[src/rtl/stopwatch_core_pkg.sv]
// Shared types and game-level sizing for the stopwatch core.
package stopwatch_core_pkg;

    localparam int unsigned BCD_W            = 4;
    localparam int unsigned STOPWATCH_DIGITS = 4;
    localparam int unsigned WIN_DIGITS       = 2;

    typedef logic [BCD_W-1:0] bcd_t;

    localparam bcd_t BCD_ZERO = 4'd0;
    localparam bcd_t BCD_MAX  = 4'd9;

endpackage

[src/rtl/stopwatch_core_if.sv]
// Control/status bundle between the game FSM (master) and the stopwatch core (slave).
interface stopwatch_core_if #(
    parameter int unsigned DIGITS = stopwatch_core_pkg::STOPWATCH_DIGITS
);
    logic                clr;
    logic                pause;
    logic [DIGITS*4-1:0] digits;
    logic                tick;
    logic                win;
    logic                ovf;

    modport master (output clr, output pause, input digits, input tick, input win, input ovf);
    modport slave  (input clr, input pause, output digits, output tick, output win, output ovf);
endinterface

[src/rtl/stopwatch_core_bcd_digit.sv]
// One BCD digit register; increments when enabled with carry in, wraps 9 -> 0 with carry out.
module stopwatch_core_bcd_digit
    import stopwatch_core_pkg::*;
(
    input  logic clk_i,
    input  logic res_ni,
    input  logic clr_i,
    input  logic en_i,
    input  logic carry_i,
    output bcd_t digit_o,
    output logic carry_o
);

    bcd_t digit_q;
    logic at_max;

    assign at_max  = (digit_q == BCD_MAX);
    assign carry_o = carry_i & at_max;
    assign digit_o = digit_q;

    always_ff @(posedge clk_i or negedge res_ni) begin
        if (!res_ni) begin
            digit_q <= BCD_ZERO;
        end else if (clr_i) begin
            digit_q <= BCD_ZERO;
        end else if (en_i && carry_i) begin
            digit_q <= at_max ? BCD_ZERO : digit_q + 4'd1;
        end
    end

endmodule

[src/rtl/stopwatch_core.sv]
// Prescaled BCD stopwatch: clear/pause control, tick pulse, sticky wrap flag and win compare.
module stopwatch_core #(
    parameter int unsigned TICK_DIV   = 500_000,
    parameter int unsigned DIGITS     = stopwatch_core_pkg::STOPWATCH_DIGITS,
    parameter int unsigned WIN_DIGITS = stopwatch_core_pkg::WIN_DIGITS
) (
    input  logic             clk_i,
    input  logic             res_ni,
    stopwatch_core_if.slave  sw
);
    import stopwatch_core_pkg::*;

    localparam int unsigned PRE_W = $clog2(TICK_DIV);
    localparam logic [PRE_W-1:0] PRE_LAST = PRE_W'(TICK_DIV - 1);

    logic [PRE_W-1:0] presc_q;
    logic             tick_q;
    logic             ovf_q;
    logic             run;
    logic             step;
    logic [DIGITS:0]  carry;
    logic [DIGITS-1:0] is_zero;
    bcd_t             digit_q [DIGITS];

    assign run  = !sw.clr && !sw.pause;
    assign step = run && (presc_q == PRE_LAST);

    // Prescaler phase survives pause; only clear or reset rewinds it.
    always_ff @(posedge clk_i or negedge res_ni) begin
        if (!res_ni) begin
            presc_q <= '0;
        end else if (sw.clr) begin
            presc_q <= '0;
        end else if (step) begin
            presc_q <= '0;
        end else if (run) begin
            presc_q <= presc_q + PRE_W'(1);
        end
    end

    always_ff @(posedge clk_i or negedge res_ni) begin
        if (!res_ni) begin
            tick_q <= 1'b0;
            ovf_q  <= 1'b0;
        end else begin
            tick_q <= step;
            if (sw.clr) begin
                ovf_q <= 1'b0;
            end else if (step && carry[DIGITS]) begin
                ovf_q <= 1'b1;
            end
        end
    end

    assign carry[0] = 1'b1;

    for (genvar g = 0; g < DIGITS; g++) begin : g_digit
        stopwatch_core_bcd_digit u_digit (
            .clk_i   (clk_i),
            .res_ni  (res_ni),
            .clr_i   (sw.clr),
            .en_i    (step),
            .carry_i (carry[g]),
            .digit_o (digit_q[g]),
            .carry_o (carry[g+1])
        );
        assign is_zero[g]          = (digit_q[g] == BCD_ZERO);
        assign sw.digits[g*4 +: 4] = digit_q[g];
    end

    // Win depends only on digit registers: low digits zero, something above them non-zero.
    assign sw.win  = (&is_zero[WIN_DIGITS-1:0]) && !(&is_zero[DIGITS-1:WIN_DIGITS]);
    assign sw.tick = tick_q;
    assign sw.ovf  = ovf_q;

endmodule
[src/flat_wrapper.sv]
// flat-port wrapper written by rule: the top's interface ports become plain ports
module stopwatch_core_flat import stopwatch_core_pkg::*;
#(
    parameter int unsigned TICK_DIV   = 500_000,
    parameter int unsigned DIGITS     = stopwatch_core_pkg::STOPWATCH_DIGITS,
    parameter int unsigned WIN_DIGITS = stopwatch_core_pkg::WIN_DIGITS
)
  (clk_i, res_ni, sw_clr, sw_pause, sw_digits, sw_tick, sw_win, sw_ovf);
  stopwatch_core_if #(.DIGITS(DIGITS)) sw_i ();
  input  logic clk_i;
  input  logic res_ni;
  input wire logic [$bits(sw_i.clr)-1:0] sw_clr;
  input wire logic [$bits(sw_i.pause)-1:0] sw_pause;
  output wire logic [$bits(sw_i.digits)-1:0] sw_digits;
  output wire logic [$bits(sw_i.tick)-1:0] sw_tick;
  output wire logic [$bits(sw_i.win)-1:0] sw_win;
  output wire logic [$bits(sw_i.ovf)-1:0] sw_ovf;
  assign sw_i.clr = sw_clr;
  assign sw_i.pause = sw_pause;
  assign sw_digits = sw_i.digits;
  assign sw_tick = sw_i.tick;
  assign sw_win = sw_i.win;
  assign sw_ovf = sw_i.ovf;
  stopwatch_core #(.TICK_DIV(TICK_DIV), .DIGITS(DIGITS), .WIN_DIGITS(WIN_DIGITS)) u_core (.clk_i(clk_i), .res_ni(res_ni), .sw(sw_i));
endmodule
[config.mk]
export PLATFORM = ihp-sg13g2
export DESIGN_NAME = stopwatch_core_flat
export DESIGN_NICKNAME = d
export VERILOG_FILES = /design/src/rtl/stopwatch_core_pkg.sv /design/src/rtl/stopwatch_core_if.sv /design/src/rtl/stopwatch_core_bcd_digit.sv /design/src/rtl/stopwatch_core.sv /design/src/flat_wrapper.sv
export SDC_FILE = /design/constraint.sdc
export NUM_CORES = 1
export LEC_CHECK = 0
export ABC_AREA = 1
export CAP_MARGIN = 25
export CORE_MARGIN = 24
export CORE_UTILIZATION = 42
export CTS_CLUSTER_SIZE = 5
export DETAILED_ROUTE_END_ITERATION = 10
export DONT_BUFFER_PORTS = 1
export PLACE_DENSITY = 0.63
export SLEW_MARGIN = 20
export SYNTH_ARGS = -nofsm -noshare
export SYNTH_HDL_FRONTEND = slang
export SYNTH_HIERARCHICAL = 1
export SYNTH_SLANG_ARGS = --single-unit
[constraint.sdc]
create_clock -name clk_i -period 2.4 [get_ports clk_i]
set_clock_uncertainty 0.15 [all_clocks]
set_input_delay 0.36 -clock clk_i [delete_from_list [all_inputs] [get_ports clk_i]]
set_output_delay 0.36 -clock clk_i [all_outputs]
set_load 0.005 [all_outputs]
Word level (Yosys, flattened, before mapping)
Index checks and enable logic that the tools add are counted.

Add/sub/neg operators: 5. Equality and inequality tests: 5. Muxes and demuxes: 17. Bitwise operators: 3. Reductions and logical operators: 22.

Operators by type and width (number): two-way mux 19 bit (3); two-way mux 4 bit (12); adder 19 x 1 -> 19 bit, second input constant (1); equality test 19 bit, second input constant (1); adder 4 x 1 -> 4 bit, second input constant (4); equality test 4 bit, second input constant (4); logical NOT 4 bit (4); nonzero test 2 bit (5); logical AND 1 bit (7); AND reduction 2 bit (2); bitwise AND 1 bit (3); logical NOT 1 bit (3); nonzero test 3 bit (1); two-way mux 1 bit (2).

Register bits: 37. Input port bits: 4. Output and inout port bits: 19.

Logic depth before layout (Yosys ltp)
Gate-level depths: netlist (run 1).

Depth in word-level cells: 7. Mapped depth: 12. Depth with buffers taken out: 12.

By module
Netlist (run 1), hierarchy kept.

Modules (own cells, without submodules): stopwatch_core (times used 1, cells each 137, area each 2019.4 µm², sequential area each 1028.8 µm²); stopwatch_core_bcd_digit (times used 4, cells each 35, area each 477.2 µm², sequential area each 196.0 µm²).

Worst setup path after synthesis (run 1)
Ideal clock, no wire load.

Path kind: input to register. From: in sw_pause. To: reg u_core.g_digit[0].u_digit.digit_q[3]. Setup time: 0.118 ns. Data arrival time: 1.647 ns. Required time: 2.132 ns. Setup slack: 0.485 ns. Stages: 9. Buffers on the path: 1. Cell sequence: buf_1 -> nor2_1 -> nand4_1 -> nor4_1 -> nand2_2 -> nand2_2 -> nand3_1 -> nand2_2 -> nor2b_2.

Word-level cells in the longest chain between the ends: 4.

Ends and longest elaborated chain: from (decl) (RTL line flat_wrapper.sv:13) `input wire logic [$bits(sw_i.pause)-1:0] sw_pause;`; logical NOT 1 bit (RTL line stopwatch_core.sv:25) `assign run = !sw.clr && !sw.pause;`; logical AND 1 bit (RTL line stopwatch_core.sv:25); logical AND 1 bit (RTL line stopwatch_core.sv:26) `assign step = run && (presc_q == PRE_LAST);`; net u_core.step (RTL line stopwatch_core.sv:20) `logic step;`; nonzero test 2 bit (no source line); to (signal assigned) (RTL line stopwatch_core_bcd_digit.sv:27) `digit_q <= at_max ? BCD_ZERO : digit_q + 4'd1;`; to (decl) (RTL line stopwatch_core_bcd_digit.sv:14) `bcd_t digit_q;`.

The timed path passes the listed nets, and every way through them passes these cells. A chain may end at the register's enable or synchronous reset.

Worst setup path after layout (run 1)
From: reg u_core.presc_q[2]. To: reg u_core.presc_q[18].

Word-level cells in the longest chain between the ends: 4. Elaborated cells between the ends (all ways): 7.

Ends and longest elaborated chain: from (decl) (RTL line stopwatch_core.sv:16) `logic [PRE_W-1:0] presc_q;`; from (signal assigned) (RTL line stopwatch_core.sv:37) `presc_q <= presc_q + PRE_W'(1);`; adder 19 x 1 -> 19 bit / equality test 19 bit (equally long branches) (RTL line stopwatch_core.sv:37, stopwatch_core.sv:26); two-way mux 19 bit / logical AND 1 bit (equally long branches) (RTL line stopwatch_core.sv:36, stopwatch_core.sv:26); two-way mux 19 bit (RTL line stopwatch_core.sv:34) `end else if (step) begin`; two-way mux 19 bit (RTL line stopwatch_core.sv:32) `end else if (sw.clr) begin`.

Parallel ways exist; a longest one is shown, timed or not. The select of a mux whose other input is x is not followed.

==> summary.md, run 1 <==
| Metric | Value |
|---|---|
| DR WL Metal4 | `around 160 um` |
| # rows | `24` |
| Hold Violations, Final | `0` |
| First-pass GRT wire length | `between 10 and 15 mm` |
| Nets@finish | `292` |
| Crit Path Class | `flip-flop to flip-flop` |
| Final Setup Violations | `0` |
| PnR worst setup slack | `approximately 0.63 ns` |
| Post-route ant nets | `0` |
| Fin Hold WS | `between 0.04 and 0.05 ns` |
| Gp weighted congestion | `~0.49` |
| Area grow syn2layout | `3.74%` |
| Top-count cell post-synth | `inv_1` |
| Chip height | `145 um` |
| MaxCap Viol Count | `0` |
| HP Class | `primary input to flip-flop` |
| Dpl cell area | `between 3000 and 4000 um2` |
| Pwr Density | `~280 nW/um2` |
| Total congestion overflow | `0` |
| Worst EP arrival | `around 1.7 ns` |
| Cells after Synth | `roughly 280` |
| Critical path fanouts, max | `5` |
| Sequential area share after synthesis | `46.1%` |
| Overall track demand over capacity in global routing | `approximately 4.4%` |
| Vias | `between 1,500 and 2,000` |
| Hold Buf Count CTS | `0` |
| Root buffer cell | `buf_4` |
| Metal3 wire len | `approximately 2.8 mm` |
| Mapped Area | `roughly 3900 um2` |
| Share of layout cells above drive strength 1 | `between 10% and 20%` |
| CP required | `~2.4 ns` |
| Metal2 usage | `between 10 and 15%` |
| CTS sink cnt | `37` |
| Top cells by count, synth | `40 x inv_1, 37 x dfrbpq_1, 32 x nor2_1` |
| Syn avg cell area | `approximately 14 um2` |
| ANT cells | `0` |
| DP Worst Slack | `0.651 ns` |
| Distinct cells, synth | `26` |
| Worst Setup SP | `u_core/presc_q[2]` |
| Post-route DRC | `0` |
| Post-synth top area share | `between 40% and 50%` |
| Tap Count | `0` |
| Number of buffers created by CTS | `9` |
| DR WL/cell | `22.2 um` |
| GR peak layer | `Metal2` |
| Setup_tns | `0 ns` |
| I/O Buffers | `0` |
| I/O pin cnt | `23` |
| Largest net degree at the start of global routing | `38` |
| Crit share post-route | `between 70% and 80%` |
| Wl on Metal2 | `3.43 mm` |
| Layout Utilization | `46.6%` |
| Vias in the first global route | `around 1,800` |
| Post-CTS sizing | `0` |
| Critical path's largest stage delay | `0.21 ns` |
| Critical path endpoint category | `flip-flop` |
| Hold path start | `sw_clr` |
| Synthesized flop and latch total | `37` |
| R2R Setup Slk | `between 0.6 and 0.7 ns` |
| R2R Path Start | `u_core/presc_q[2]` |
| Core ar. | `just under 9000 um2` |
| 1st-pass router iterations | `4` |
| Chip width | `145 um` |
| Starting DRT DRC Count | `between 80 and 90` |
| Crit-path slowest cell | `dfrbpq_1` |
| Via density | `6.21` |
| Startpoint Class | `flip-flop` |
| Max-fanout violation count | `0` |
| Clk Latency, worst-skew pair | `around 0.22 ns` |
| Metal4 Use GR | `less than 1%` |
| Leak | `0.302 uW` |
| CTS clk-pin slew, worst paths | `around 0.04 ns` |
| Fmax | `0.564 GHz` |
| Initial antenna violation count | `0` |
| Starting Density | `between 40 and 50%` |
| Worst-margin pin slew | `about 0.23 ns` |
| Max H-tree Level | `3` |
| Main synth FF type | `dfrbpq_1` |
| Period minus WS final | `approximately 1.8 ns` |
| Top Family by Delay on Critical Path | `simple AND/OR/NAND/NOR gates` |
| VDD IR-drop max | `~2.8 mV` |
| Drt total wl | `between 6 and 7 mm` |
| RSZ-0062 raised after global routing | `no` |
| Syn. warnings | `8` |
| # Post-CTS Setup Buffers | `0` |
| DPL Wire Length | `around 4.8 mm` |
| Relative slew slack | `90.7%` |
| Metal3 usage | `6.95%` |
| Area leader, netlist | `dfrbpq_1` |
| Die footprint | `about 21,000 um2` |
| CTS tree | `built` |
| Status | `finished clean` |
| Design Area, Final | `~4100 um2` |
| Crit path buf inv count | `0` |
| Slew Limit Fails | `0` |
| Top post-synthesis cells by area | `dfrbpq_1 46%, nand2_2 6.1%, nor2_1 5.9%` |
| CTS max path bufs | `2` |
| Cell chain of the critical path | `nand2_2 > nor2b_2 > nand4_1 > nor3_2 > nand4_1 > nor3_2 > nand3_1 > nor2_1 > nand3_1 > nand2_1 > nand2_1 > nor2b_2` |
worst reg2reg max path, stage by stage (launching register included):
cell      delay, ns
dfrbpq_1       0.21
nand2_2        0.06
nor2b_2        0.07
nand4_1        0.14
nor3_2         0.13
nand4_1        0.21
nor3_2         0.18
nand3_1        0.19
nor2_1         0.10
nand3_1        0.08
nand2_1        0.04
nand2_1        0.06
nor2b_2        0.04
logic make-up after synthesis:
logic type	Yosys count	share of synthesized area (%)
buf+inv	47	6.93
simple gates	154	36.9
compound gates	32	7.62
flops	37	46.1
other cells	1	0.185
xor+xnor	6	2.22
report_power, final:
part	switching, uW	internal (uW)
clock	137	141
combinational	12.7	7.84
sequential	1.12	835
state kept, by name, summed over array words and instances (netlist names):
name                            cells
u_core/sw.ovf                       1
u_core/presc_q                     19
u_core/g_digit.u_digit/digit_o     16
u_core/sw.tick                      1
worst paths after layout:
check | to | cells past startpoint
worst max-delay path | u_core/presc_q[18] | 12
worst min-delay path | u_core/presc_q[6] | 1
max in group asynchronous | u_core/presc_q[15] | 0
worst min register to register | u_core/presc_q[9] | 2
min in group asynchronous | u_core/g_digit[1].u_digit/digit_o[3] | 0
worst max register to register | u_core/presc_q[18] | 12
through the flow:
stage / std cells / total power, uW
after global placement: 277 / 866
after CTS: 289 / 1140
after global routing: 289 / 1170
after floorplan: 278 / 865
after detailed placement: 277 / 867
final: 289 / 1140
per-layer routing:
layer   vias to the layer above  part of all wire (%)
Metal5                        -                  0.19
Metal4                        2                   2.5
Metal3                       23                    44
Metal2                      813                    53
Metal1                      958                     -
placed cells by master (no fill, tap or decap), types with 5 or more instances in the layout:
cell type and instances:
buf_4 9, o21ai_1 7, xor2_1 5, nor4_1 7, dfrbpq_1 37, inv_1 43
nor2_1 32, nor2b_2 6, nand3_1 20, nor3_1 22, a21oi_1 22, nand4_1 6
nand2_1 22, nand2_2 22
cell type report:
| class | instances | area, um2 |
|---|---|---|
| clock buffers | 9 | 131 |
| clock inverters | 3 | 16.3 |
| fillers | 543 | 4680 |
| inverters | 45 | 258 |
| multi-input cells | 192 | 1840 |
| flip-flops and latches | 37 | 1810 |
| tie cells | 2 | 14.5 |
| repair buffers | 1 | 7.26 |
Note: power is estimated with default switching activity, not from simulation.
==> run 2, diff against run 1 <==
--- a/config.mk
+++ b/config.mk
@@ -12,7 +12,7 @@
 export CTS_CLUSTER_SIZE = 5
 export DETAILED_ROUTE_END_ITERATION = 10
 export DONT_BUFFER_PORTS = 1
-export PLACE_DENSITY = 0.63
+export PLACE_DENSITY = 0.65
 export SLEW_MARGIN = 20
 export SYNTH_ARGS = -nofsm -noshare
 export SYNTH_HDL_FRONTEND = slang
==> constraint.sdc (replaced) <==
create_clock -name clk_i -period 1.5 [get_ports clk_i]
set_clock_uncertainty 0.15 [all_clocks]
set_input_delay 0.225 -clock clk_i [delete_from_list [all_inputs] [get_ports clk_i]]
set_output_delay 0.225 -clock clk_i [all_outputs]
set_load 0.005 [all_outputs]
==> summary.md, run 2 (synthesis results as in run 1) <==
| Metric | Value |
|---|---|
| Total congestion overflow | `0 (unchanged)` |
| Chip width | `145 um (unchanged)` |
| Period minus WS final | `1.53 ns (was 1.77 ns)` |
| VDD IR-drop max | `4.04 mV (was 2.78 mV)` |
| Leak | `0.271 uW (was 0.302 uW)` |
| Share of layout cells above drive strength 1 | `22.9% (was 18.3%)` |
| Reg with most FFs | `u_core/presc_q (unchanged)` |
| Gp weighted congestion | `0.489 (was 0.485)` |
| Max H-tree Level | `3 (unchanged)` |
| Total power | `1900 uW (was 1140 uW)` |
| RSZ-0062 raised after global routing | `yes (was no)` |
| Crit Path Class | `flip-flop to flip-flop (unchanged)` |
| Critical path fanouts, max | `3 (was 5)` |
| Starting Density | `44.9% (unchanged)` |
| Area grow syn2layout | `20.0% (was 3.74%)` |
| Core ar. | `8750 um2 (unchanged)` |
| Clk Latency, worst-skew pair | `0.23 ns (was 0.22 ns)` |
| Post-route DRC | `0 (unchanged)` |
| Vias in the first global route | `1,936 (was 1,794)` |
| CTS tree | `built (unchanged)` |
| Overall track demand over capacity in global routing | `4.81% (was 4.41%)` |
| Fillers | `519 (was 543)` |
| R2R Setup Slk | `-0.03 ns (was 0.63 ns)` |
| Nets@finish | `344 (was 292)` |
| CTS max path bufs | `2 (unchanged)` |
| Max-fanout violation count | `1 (was 0)` |
| Root buffer cell | `buf_4 (unchanged)` |
| CTS clk-pin slew, worst paths | `0.04 ns (about the same)` |
| First-pass GRT wire length | `11.6 mm (was 10.7 mm)` |
| Die footprint | `20,900 um2 (unchanged)` |
| Drt total wl | `7.31 mm (was 6.42 mm)` |
| Status | `complete, but fails checks (was finished clean)` |
| Layout Utilization | `53.8% (was 46.6%)` |
| Number of buffers created by CTS | `9 (unchanged)` |
| HP Class | `primary input to flip-flop (unchanged)` |
| Chip height | `145 um (unchanged)` |
| CTS sink cnt | `37 (unchanged)` |
| Largest net degree at the start of global routing | `38 (unchanged)` |
| Dpl cell area | `4160 um2 (was 3930 um2)` |
| Largest register FFs | `19 (unchanged)` |
| I/O Buffers | `0 (unchanged)` |
| Most frequent cells in the layout | `44 x buf_1, 40 x inv_1, 32 x dfrbpq_1 (was 43 x inv_1, 37 x dfrbpq_1, 32 x nor2_1)` |
| Tap Count | `0 (unchanged)` |
| Starting DRT DRC Count | `97 (was 83)` |
| Vias | `1,965 (was 1,796)` |
| Placed cells | `304 (was 277)` |
| Most common cell after layout, fill and taps aside | `buf_1 (was inv_1)` |
| 1st-pass router iterations | `4 (unchanged)` |
| ANT cells | `0 (unchanged)` |
| MaxCap Viol Count | `0 (unchanged)` |
| PnR worst setup slack | `-0.0288 ns (was 0.628 ns)` |
| Worst-margin pin slew | `0.183 ns (was 0.233 ns)` |
| Crit share post-route | `102% (was 73.8%)` |
| Setup_tns | `-0.0523 ns (was 0 ns)` |
| Pwr Density | `404 nW/um2 (was 279 nW/um2)` |
| Worst EP arrival | `1.50 ns (was 1.73 ns)` |
| DR WL/cell | `21.2 um (was 22.2 um)` |
| # rows | `24 (unchanged)` |
| Post-route ant nets | `0 (unchanged)` |
| Hold Violations, Final | `0 (unchanged)` |
| Area occupied by registers | `1820 um2 (was 1810 um2)` |
| CP required | `1.47 ns (was 2.36 ns)` |
| Startpoint Class | `flip-flop (unchanged)` |
| I/O pin cnt | `23 (unchanged)` |
| Final Setup Violations | `2 (was 0)` |
| Slew Limit Fails | `0 (unchanged)` |
| Fmax | `0.654 GHz (was 0.564 GHz)` |
| Design Area, Final | `4710 um2 (was 4080 um2)` |
| Non-filler cells, final | `345 (was 289)` |
| Critical path endpoint category | `flip-flop (unchanged)` |
| Via density | `5.70 (was 6.21)` |
| Initial antenna violation count | `0 (unchanged)` |
| Area occupied by multi-input gates | `1910 um2 (was 1840 um2)` |
| Failing checks | `max-fanout violations, negative setup slack` |
| Relative slew slack | `92.7% (was 90.7%)` |
| DPL Wire Length | `4.86 mm (was 4.76 mm)` |
## run 2: what timing repair did
item | 4_1_cts | 5_1_grt
gates resized for setup | 3 | 17
hold buffers | 9 | 3
setup buffers | 4 | 9
hold endpoints to repair | 59 | 42
endpoints found under the setup margin | 6 | 27
pin swaps | 4 | 8
## run 2: path summary, 6_finish.rpt
check | from | end | cells after the start
worst max-delay path | u_core/presc_q[1] | u_core/presc_q[18] | 12
worst min-delay path | sw_clr | u_core/g_digit[2].u_digit/digit_o[1] | 3
worst max register to register | u_core/presc_q[1] | u_core/presc_q[18] | 12
worst min register to register | u_core/sw.ovf | u_core/sw.ovf | 2
max in group asynchronous | res_ni | u_core/presc_q[15] | 1
min in group asynchronous | res_ni | u_core/g_digit[0].u_digit/digit_o[2] | 1
## run 2: stage by stage
| stage | hold WS, ns | setup slack (ns) |
|---|---|---|
| after floorplan | 0.119 | -0.0558 |
| after global placement | 0.151 | 0.00449 |
| after detailed placement | 0.152 | -0.00248 |
| after CTS | -0.0564 | -0.00974 |
| after global routing | 0.0201 | -0.142 |
| final | 0.0161 | -0.0288 |
## run 2: per-layer routing
layer	vias to the layer above	share of wire [%]	track usage (%)	wire length, um
Metal1	1075	-	-	-
Metal2	858	53	11.5	3840
Metal3	32	44	8.09	3220
Metal4	0	3.4	0	249
Metal5	-	0	0	0
## run 2: layout make-up
type / count / area share [%]
flip-flops and latches: 37 / 38.7
tie cells: 2 / 0.308
multi-input cells: 192 / 40.6
clock inverters: 3 / 0.347
clock buffers: 13 / 3.39
inverters: 45 / 5.58
repair buffers: 53 / 11.1
## run 2: worst max-delay path: stages, from the launching register on
cell and delay [ns]:
dfrbpq_2 0.19, nand2_2 0.07, inv_4 0.03, nand4_1 0.16, nor3_2 0.11, nand4_1 0.15
nor3_2 0.11, nand3_1 0.15, nor2_1 0.08, nand3_1 0.08, nand2_1 0.05, nand2_2 0.05
nor2b_2 0.04
## run 2: power breakdown
part | internal (uW) | switching [uW]
Combinational | 31.2 | 40.5
Sequential | 1340 | 1.46
Clock | 256 | 240
Total | 1620 | 282
==> run 3, diff against run 2 <==
--- a/config.mk
+++ b/config.mk
@@ -13,6 +13,7 @@
 export DETAILED_ROUTE_END_ITERATION = 10
 export DONT_BUFFER_PORTS = 1
 export PLACE_DENSITY = 0.65
+export REMOVE_ABC_BUFFERS = 1
 export SLEW_MARGIN = 20
 export SYNTH_ARGS = -nofsm -noshare
 export SYNTH_HDL_FRONTEND = slang
==> summary.md, run 3 (synthesis results as in run 1) <==
| Metric | Value |
|---|---|
| Vias | `2,037 (was 1,965)` |
| Reg2reg path depth | `11 (was 12)` |
| Chip height | `145 um (unchanged)` |
| Crit Path Class | `flip-flop to flip-flop (unchanged)` |
| Gp weighted congestion | `0.476 (was 0.489)` |
| Tap Count | `0 (unchanged)` |
| Design Area, Final | `4690 um2 (was 4710 um2)` |
| Number of buffers created by CTS | `9 (unchanged)` |
| CTS clk-pin slew, worst paths | `0.04 ns (about the same)` |
| PnR worst setup slack | `-0.138 ns (was -0.0288 ns)` |
| Combinational share of power | `3.7% (was 3.8%)` |
| Clk Latency, worst-skew pair | `0.22 ns (was 0.23 ns)` |
| Share of layout cells above drive strength 1 | `26.5% (was 22.9%)` |
| Via density | `5.92 (was 5.70)` |
| Critical path fanouts, max | `3 (unchanged)` |
| CTS sink cnt | `37 (unchanged)` |
| Starting DRT DRC Count | `152 (was 97)` |
| Crit path buf inv count | `0 (was 1)` |
| Slew Limit Fails | `0 (unchanged)` |
| CTS max path bufs | `2 (unchanged)` |
| Fmax | `0.611 GHz (was 0.654 GHz)` |
| Crit share post-route | `109% (was 102%)` |
| CP required | `1.46 ns (was 1.47 ns)` |
| Post-route ant nets | `0 (unchanged)` |
| DR WL/cell | `22.2 um (was 21.2 um)` |
| Largest net degree at the start of global routing | `38 (unchanged)` |
| Leak | `0.271 uW (about the same)` |
| Cell chain of the critical path | `nor2b_2 > nand4_1 > nor3_2 > nand4_1 > nor3_2 > nand3_1 > nor2_1 > nand3_1 > nand2_1 > nand2_2 > nor2b_2 (was nand2_2 > inv_4 > nand4_1 > nor3_2 > nand4_1 > nor3_2 > nand3_1 > nor2_1 > nand3_1 > nand2_1 > nand2_2 > nor2b_2)` |
| Total congestion overflow | `0 (unchanged)` |
| R2R Path Start | `u_core/presc_q[4] (was u_core/presc_q[1])` |
| MaxCap Viol Count | `0 (unchanged)` |
| ANT cells | `0 (unchanged)` |
| RSZ-0062 raised after global routing | `yes (unchanged)` |
| Core ar. | `8750 um2 (unchanged)` |
| Metal3 usage | `7.66% (was 8.09%)` |
| Cell internal pwr | `1590 uW (was 1620 uW)` |
| HP Class | `primary input to flip-flop (unchanged)` |
| Vias in the first global route | `1,954 (was 1,936)` |
| Reg with most FFs | `u_core/presc_q (unchanged)` |
| Failing checks | `max-fanout violations, negative setup slack (unchanged)` |
| CTS tree | `built (unchanged)` |
| Chip width | `145 um (unchanged)` |
| Reg power frac | `71.6% (was 70.2%)` |
| Die footprint | `20,900 um2 (unchanged)` |
| Hold Violations, Final | `0 (unchanged)` |
| VDD IR-drop max | `2.82 mV (was 4.04 mV)` |
| Root buffer cell | `buf_4 (unchanged)` |
| Power share of the clock group | `24.6% (was 26.0%)` |
| First-pass GRT wire length | `11.8 mm (was 11.6 mm)` |
| Hold path start | `sw_clr (unchanged)` |
| Metal2 usage | `12.1% (was 11.5%)` |
| Pwr Density | `398 nW/um2 (was 404 nW/um2)` |
| 1st-pass router iterations | `4 (unchanged)` |
| Hold depth | `3 (unchanged)` |
| Top Family by Delay on Critical Path | `simple AND/OR/NAND/NOR gates (unchanged)` |
| Critical path endpoint category | `flip-flop (unchanged)` |
| DP Worst Slack | `-0.0980 ns (was -0.00248 ns)` |
| Area grow syn2layout | `19.4% (was 20.0%)` |
| Overall track demand over capacity in global routing | `4.82% (was 4.81%)` |
| I/O Buffers | `0 (unchanged)` |
| Max-fanout violation count | `1 (unchanged)` |
| Relative slew slack | `91.4% (was 92.7%)` |
| Net Sw Power | `279 uW (was 282 uW)` |
| Startpoint Class | `flip-flop (unchanged)` |
| Post-route DRC | `0 (unchanged)` |
| Drt total wl | `7.64 mm (was 7.31 mm)` |
| Crit-path slowest cell | `dfrbpq_1 (was dfrbpq_2)` |
| End of the worst hold path | `u_core/g_digit[2].u_digit/digit_o[1] (unchanged)` |
| I/O pin cnt | `23 (unchanged)` |
| Largest register FFs | `19 (unchanged)` |
| Status | `complete, but fails checks (unchanged)` |
| DPL Wire Length | `4.97 mm (was 4.86 mm)` |
| Most common cell after layout, fill and taps aside | `buf_1 (unchanged)` |
| Metal4 Use GR | `0% (unchanged)` |
| Worst-margin pin slew | `0.217 ns (was 0.183 ns)` |
| Initial antenna violation count | `0 (unchanged)` |
| Starting Density | `44.9% (unchanged)` |
| Max H-tree Level | `3 (unchanged)` |
| GR peak layer | `Metal2 (unchanged)` |
| Critical path's largest stage delay | `0.19 ns (about the same)` |
| Worst EP arrival | `1.60 ns (was 1.50 ns)` |
| R2R Setup Slk | `-0.14 ns (was -0.03 ns)` |
| Nets@finish | `347 (was 344)` |
| Period minus WS final | `1.64 ns (was 1.53 ns)` |
| Reg-to-Reg End | `u_core/presc_q[18] (unchanged)` |
| Sw Share | `14.9% (was 14.8%)` |
| Final Setup Violations | `5 (was 2)` |
| Most frequent cells in the layout | `46 x buf_1, 38 x inv_1, 32 x dfrbpq_1 (was 44 x buf_1, 40 x inv_1, 32 x dfrbpq_1)` |
| # rows | `24 (unchanged)` |
| Dpl cell area | `4140 um2 (was 4160 um2)` |
run 3: cell type report:
cell class | instances | area [um2]
fill | 521 | 4060
multi-input combinational | 192 | 1960
sequential | 37 | 1820
timing repair buffer | 56 | 481
inverter | 45 | 270
clock buffer | 9 | 131
clock inverter | 3 | 16.3
tie | 2 | 14.5
run 3: how the worst max path moves through the flow:
stage | from | slack [ns] | to | cells past startpoint
after floorplan | u_core/presc_q[16] | -0.17 | u_core/g_digit[0].u_digit/digit_o[3] | 9
after global routing | u_core/presc_q[3] | -0.27 | u_core/presc_q[18] | 12
after detailed placement | u_core/presc_q[1] | -0.1 | u_core/presc_q[18] | 12
after CTS | u_core/presc_q[1] | -0.07 | u_core/presc_q[18] | 12
final | u_core/presc_q[4] | -0.14 | u_core/presc_q[18] | 11
after global placement | u_core/presc_q[1] | -0.03 | u_core/presc_q[18] | 12
run 3: power groups by stage:
stage          sequential (uW)  combinational [uW]  clock, uW
6_report                  1340                69.6        460
5_1_grt                   1340                77.1        522
4_1_cts                   1340                46.9        476
3_5_place_dp              1350                37.1          0
3_3_place_gp              1350                36.8          0
2_1_floorplan             1350                26.7          0
run 3: timing repair:
item	CTS	global route
setup buffers	11	9
setup endpoints to repair	9	26
hold buffers	2	1
hold endpoints to repair	59	37
gates cloned	0	0
gates resized for setup	4	32
pin swaps	9	15
run 3: through the flow:
stage / TNS (ns) / total power [uW] / cells / hold slack (ns) / util [%]
after floorplan: -2.22 / 1380 / 276 / 0.118 / -
after global placement: -0.138 / 1390 / 305 / 0.150 / 47.3
after detailed placement: -0.300 / 1390 / 305 / 0.149 / 47.3
after CTS: -0.310 / 1860 / 330 / -0.0480 / 50.5
after global routing: -1.32 / 1940 / 344 / 0.00917 / 53.6
final: -0.568 / 1870 / 344 / 0.0179 / 53.6
run 3: worst register-to-register path: stages (launching register included):
cell and delay [ns]:
dfrbpq_1 0.19, nor2b_2 0.11, nand4_1 0.17, nor3_2 0.12
nand4_1 0.19, nor3_2 0.12, nand3_1 0.16, nor2_1 0.09
nand3_1 0.08, nand2_1 0.06, nand2_2 0.05, nor2b_2 0.04
run 3: routing by layer:
layer   wire (um)  up-vias
Metal2       4080      895
Metal5          0        -
Metal4        314        0
Metal3       3250       70
Metal1          -     1072
